### src/rtl/frame_buffer.sv
// Double-buffered 3-bit pixel store feeding the LED matrix shifter: the host fills the back bank,
// the display reads the front bank, and banks exchange only at a frame boundary. Optional: TEST_PATTERN_EN.
module frame_buffer #(
  parameter int NUM_PANELS = 1
) (
  input  logic       clk,
  input  logic       rst,
  input  logic [7:0] col,
  input  logic [2:0] row,
  input  logic       wr_valid,
  output logic       wr_ready,
  input  logic [7:0] wr_x,
  input  logic [3:0] wr_y,
  input  logic [2:0] wr_rgb,
  input  logic       swap_req,
  output logic       swap_done,
  output logic       front,
  output logic [2:0] rgb1,
  output logic [2:0] rgb2,
`ifdef TEST_PATTERN_EN
  input  logic       test_mode,
`endif
  output logic       dbg_state
);

  localparam int unsigned W     = 32 * NUM_PANELS;
  localparam int unsigned DEPTH = 16 * W;
  localparam int          AW    = $clog2(2 * DEPTH);

  typedef enum logic {
    S_IDLE    = 1'b0,
    S_PENDING = 1'b1
  } state_t;

  state_t         state;
  logic [2:0]     row_q;
  logic           boundary;
  logic           wr_fire;
  logic           col_ok;
  logic [AW-1:0]  waddr;
  logic [AW-1:0]  raddr1;
  logic [AW-1:0]  raddr2;
  logic [2:0]     mem [0:2*DEPTH-1];

  // Write handshake: a write is taken on any rising edge where wr_valid and wr_ready are both 1;
  // wr_valid may be held across cycles, and wr_ready is a registered function of the swap state only.
  always_comb begin
    boundary  = (row_q == 3'd7) && (row == 3'd0);
    wr_fire   = wr_valid && wr_ready && (32'(wr_x) < W);
    col_ok    = 32'(col) < W;
    waddr     = AW'((front ? 32'd0 : DEPTH) + 32'(wr_y) * W + 32'(wr_x));
    raddr1    = AW'((front ? DEPTH : 32'd0) + 32'(row) * W + 32'(col));
    raddr2    = AW'((front ? DEPTH : 32'd0) + (32'(row) + 32'd8) * W + 32'(col));
    dbg_state = (state == S_PENDING);
  end

  always_ff @(posedge clk) begin
    if (wr_fire) begin
      mem[waddr] <= wr_rgb;
    end
  end

  always_ff @(posedge clk or negedge rst) begin
    if (!rst) begin
      rgb1 <= 3'b000;
      rgb2 <= 3'b000;
`ifdef TEST_PATTERN_EN
    end else if (test_mode) begin
      rgb1 <= col[2:0];
      rgb2 <= ~col[2:0];
`endif
    end else if (col_ok) begin
      rgb1 <= mem[raddr1];
      rgb2 <= mem[raddr2];
    end else begin
      rgb1 <= 3'b000;
      rgb2 <= 3'b000;
    end
  end

  // A request seen in IDLE always waits for a later boundary, even if one occurs this very cycle.
  always_ff @(posedge clk or negedge rst) begin
    if (!rst) begin
      state     <= S_IDLE;
      front     <= 1'b0;
      swap_done <= 1'b0;
      wr_ready  <= 1'b1;
      row_q     <= 3'd0;
    end else begin
      row_q     <= row;
      swap_done <= 1'b0;
      case (state)
        S_IDLE: begin
          if (swap_req) begin
            state    <= S_PENDING;
            wr_ready <= 1'b0;
          end
        end
        S_PENDING: begin
          if (boundary) begin
            state     <= S_IDLE;
            front     <= ~front;
            swap_done <= 1'b1;
            wr_ready  <= 1'b1;
          end
        end
        default: state <= S_IDLE;
      endcase
    end
  end

endmodule

### config.mk
export PLATFORM = ihp-sg13g2
export DESIGN_NAME = frame_buffer
export DESIGN_NICKNAME = d
export VERILOG_FILES = /design/src/rtl/frame_buffer.sv
export SDC_FILE = /design/constraint.sdc
export NUM_CORES = 2
export LEC_CHECK = 0
export ABC_AREA = 1
export ABC_CLOCK_PERIOD_IN_PS = 2500
export BUFFER_PORTS_ARGS = -buffer_cell sg13g2_buf_1
export CELL_PAD_IN_SITES_DETAIL_PLACEMENT = 0
export CELL_PAD_IN_SITES_GLOBAL_PLACEMENT = 1
export CORE_UTILIZATION = 45
export CTS_CLUSTER_DIAMETER = 120
export DETAILED_ROUTE_END_ITERATION = 10
export PLACE_DENSITY = 0.72
export SLEW_MARGIN = 20
export SYNTH_ARGS = -nofsm -noshare
export SYNTH_HDL_FRONTEND = slang
export SYNTH_SLANG_ARGS = --single-unit
### constraint.sdc
create_clock -name clk -period 2.5 [get_ports clk]
set_input_delay 0.375 -clock clk [delete_from_list [all_inputs] [get_ports clk]]
set_output_delay 0.375 -clock clk [all_outputs]
set_load 0.03 [all_outputs]
==> impl_metrics.tcl <==
set metrics [dict create \
    grt_setup_unrepaired "false" \
    cts_setup_buffers 0 \
    grt_use_total_pct 12.4 \
    gp_congestion 0.466 \
    initialDrtViolationCount 7899 \
    power.share.switching_pct 17.2 \
    cts_inserted_buffers 455 \
    grt_antenna_before_repair 23 \
    critical_path.startpoint_type "input pin" \
    globalRouteOverflowTotal 0 \
    gr-usage-metal3_pct 21.4 \
    floorplan.die.width_um 852 \
    timing.final.ws_setup_ns -0.0705 \
    grt_first_pass_wirelength_mm 1040 \
    reg2reg_depth 16 \
    detail_route.first_pass.iterations 5 \
    final_critical_period_ns 2.57 \
    metal3_wirelength_mm 341 \
    cts.clk_slew.worst_paths_ns 0.03 \
    routedWlPerCell_um 31.2 \
    cp_cell_sequence "dlygate4sd3_1 > buf_1 > xor2_1 > xnor2_1 > buf_2 > buf_1 > nand3_1 > buf_4 > nand3_1 > nand3_1 > buf_4 > nand3_1 > nand2_1 > nor2_1 > nor2b_1" \
    final_util_pct 52.7 \
    failing_checks "max-fanout violations, negative setup slack" \
    num_rows 215 \
    register_bit_count_reported_by_yosys 3085 \
    ctsLongestPathBuffers 4 \
    place.detailed.hpwl_mm 555 \
    dr_wl_metal4_mm 24.9 \
    critPathKind "in -> reg" \
    finalSetupViolCount 2 \
    outcome "finished with violations" \
    design.die.area_mm2 0.725 \
    clkSinkCount 3085 \
    worstPathBufferInverterCount 6 \
    post_drt_via_cell_ratio 5.83 \
    cp_max_fo 7 \
    design.core.area_mm2 0.663 \
    worstSetupEndpointType "flop" \
    vdd_ir_drop_max_mv 14.0 \
    yosys.cell_types.count 30 \
    synth.yosys.seq_area_share_pct 50.4 \
    worst-endpoint-required_ns 2.91 \
    layout_cell_share_with_drive_strength_beyond_1_pct 12.1 \
    buffer_ports.inserted 39 \
    synth.cell_area_mm2 0.300 \
    root_buffer_cell "buf_16" \
    floorplan.tapcells 0 \
    h_tree_depth 6 \
    pre_cts_ws_ns -0.650 \
    hold_fails_final_rpt 0 \
    slew_at_the_pin_closest_to_its_max_slew_limit_ns 0.655 \
    whs_path_depth 2 \
    most_used_cells_in_the_layout_excluding_fill_and_tap_cells "nand2_1 (4603), o21ai_1 (3588), dfrbpq_1 (3085)" \
    p_per_area_mw_per_mm2 337 \
    cpLargestDelayFamily "buffers and inverters" \
    yosys_warnings 1 \
    metal2Wirelength_mm 359 \
    path_depth 15 \
    share_comb_of_total_power_pct 6.0 \
    routed-via-count 136000 \
    die-height_um 852 \
    total_leakage_power_uw 21.6 \
    post-route-period-util_pct 103 \
    cp_slowest_cell "nand3_1" \
    timing.hold.worst.class "reg -> reg" \
    grt_start_max_net_pins 17 \
    layout_commonest_cell "nand2_1" \
    post_layout_nets 23300 \
    fmax_ghz 0.389 \
    clkLatencyLatePin_ns 0.53 \
    pwr-share-seq_pct 56.9 \
    top_level_ports 40 \
    postSynthAreaPerCell_um2 15.6 \
    synth_cells 19200 \
    max_stage_delay_ns 0.52 \
    final_area_mm2 0.349 \
    tritoncts_clock_tree "built" \
    worst_path_most_repeated_cell "nand3_1" \
    max_transition_margin_pct 73.9 \
    grt_use_metal4_pct 0.206 \
    worstPathArrival_ns 2.99 \
    timing_max_transition_violations_final 0 \
    fillCellCount 37700 \
    initial_core_util_pct 45.3 \
    grt-busiest-layer "Metal2" \
    drtAntennaViolNets 0 \
    power.switching_uw 20200 \
    groute.layer.metal2.usage_pct 28.4 \
    clock_power_share_pct 37.1 \
    placedInstanceArea_mm2 0.327 \
    drc_errors 0 \
    number_of_global_route_vias_before_repair 133000 \
    drv_fanout 4 \
    max_cap_viol_count 0 \
    clock-skew-final_ns 0.0222 \
    syn_to_final_growth_pct 16.4 \
    intPower_uw 97600 \
    routed_wl_mm 726 \
]
[registers in the layout, indices dropped and copies added (netlist names)]
register	flops
row_q	3
mem	3072
swap_done	1
rgb2	3
dbg_state	1
rgb1	3
front	1
wr_ready	1
[final timing paths]
check | to | from | slack, ns
worst max-delay path | rgb1[2] | row[1] | -0.07
worst min-delay path | swap_done | row_q[0] | 0.28
worst max register to register | rgb1[2] | mem[135][2] | 0.44
worst min register to register | swap_done | row_q[0] | 0.28
max in group asynchronous | row_q[1] | rst | 1.91
min in group asynchronous | wr_ready | rst | 0.41
[cells by family (layout without fill, tap and decap cells)]
family                    count (synthesis)  after routing  share of synthesized area, %
AOI/OAI and AO/OA                      4176           4176                          12.6
and+or+nand+nor                        8971           8971                          24.9
xor gates and xnor gates                 12             12                        0.0580
buffers and inverters                  2969           3972                          12.1
DFF                                    3085           3085                          50.4
other                                     1           3075                       0.00242
[power by group through the flow]
stage | sequential, µW | combinational, µW | clock [µW]
after detailed placement | 67600 | 7010 | 0
after floorplan | 67500 | 3820 | 0
final | 67000 | 7120 | 43700
after global placement | 67600 | 7020 | 0
after global routing | 67000 | 7800 | 45600
after CTS | 67000 | 7050 | 43800
[worst register-to-register path: cells and delay by family (launching register included)]
kind | cells | stage delay (ns)
AOI/OAI and AO/OA | 1 | 0.06
and+or+nand+nor | 12 | 1.32
buffers and inverters | 3 | 0.38
DFF | 1 | 0.18
[repair_timing]
item                                   4_1_cts  5_1_grt
setup endpoints to repair                    0        4
endpoints found under the hold margin       12        0
hold buffers                                 6        0
resized for setup                            0        5
[cell usage after synthesis, drive strengths merged]
master	n	area, µm²
buf	2350	33000
o21ai	3588	32600
nor3	35	318
a21oi	585	5310
nor4	2	21.8
nand3	2119	19200
a21o	1	12.7
xnor2	4	58.1
nand3b	141	1790
a22oi	2	21.7
nand2	5422	42300
nor2	276	2040
inv	619	3380
tiehi	1	7.26
dfrbpq	3085	151000
nand4	1	10.9
nor2b	10	90.7
and2	36	343
nand2b	929	8430
xor2	8	116
[layout make-up]
| cell class | count | area [µm²] | area share [%] |
|---|---|---|---|
| sequential | 3085 | 151000 | 43.3 |
| multi-input combinational | 13200 | 113000 | 32.3 |
| timing repair buffer | 2867 | 37700 | 10.8 |
| tie | 3072 | 22300 | 6.38 |
| clock buffer | 486 | 22000 | 6.31 |
| inverter | 619 | 3380 | 0.967 |
| antenna | 3 | 16.3 | 0.00468 |
[per-layer routing]
layer	share of wire (%)	vias to the layer above
Metal3	47	2818
Metal1	-	69900
Metal2	49	62900
Metal4	3.4	34
Metal5	0.049	-
[through the flow]
step                instances  hold WS, ns  TNS [ns]  total power (µW)
floorplan               22300        0.264         0             71400
global route            23300       0.0548         0            120000
finish                  23300        0.280    -0.122            118000
CTS                     23300       0.0649         0            118000
global placement        22800        0.273     -3.70             74600
detailed placement      22800        0.273     -3.99             74600
Power figures use the tool's default switching activity.
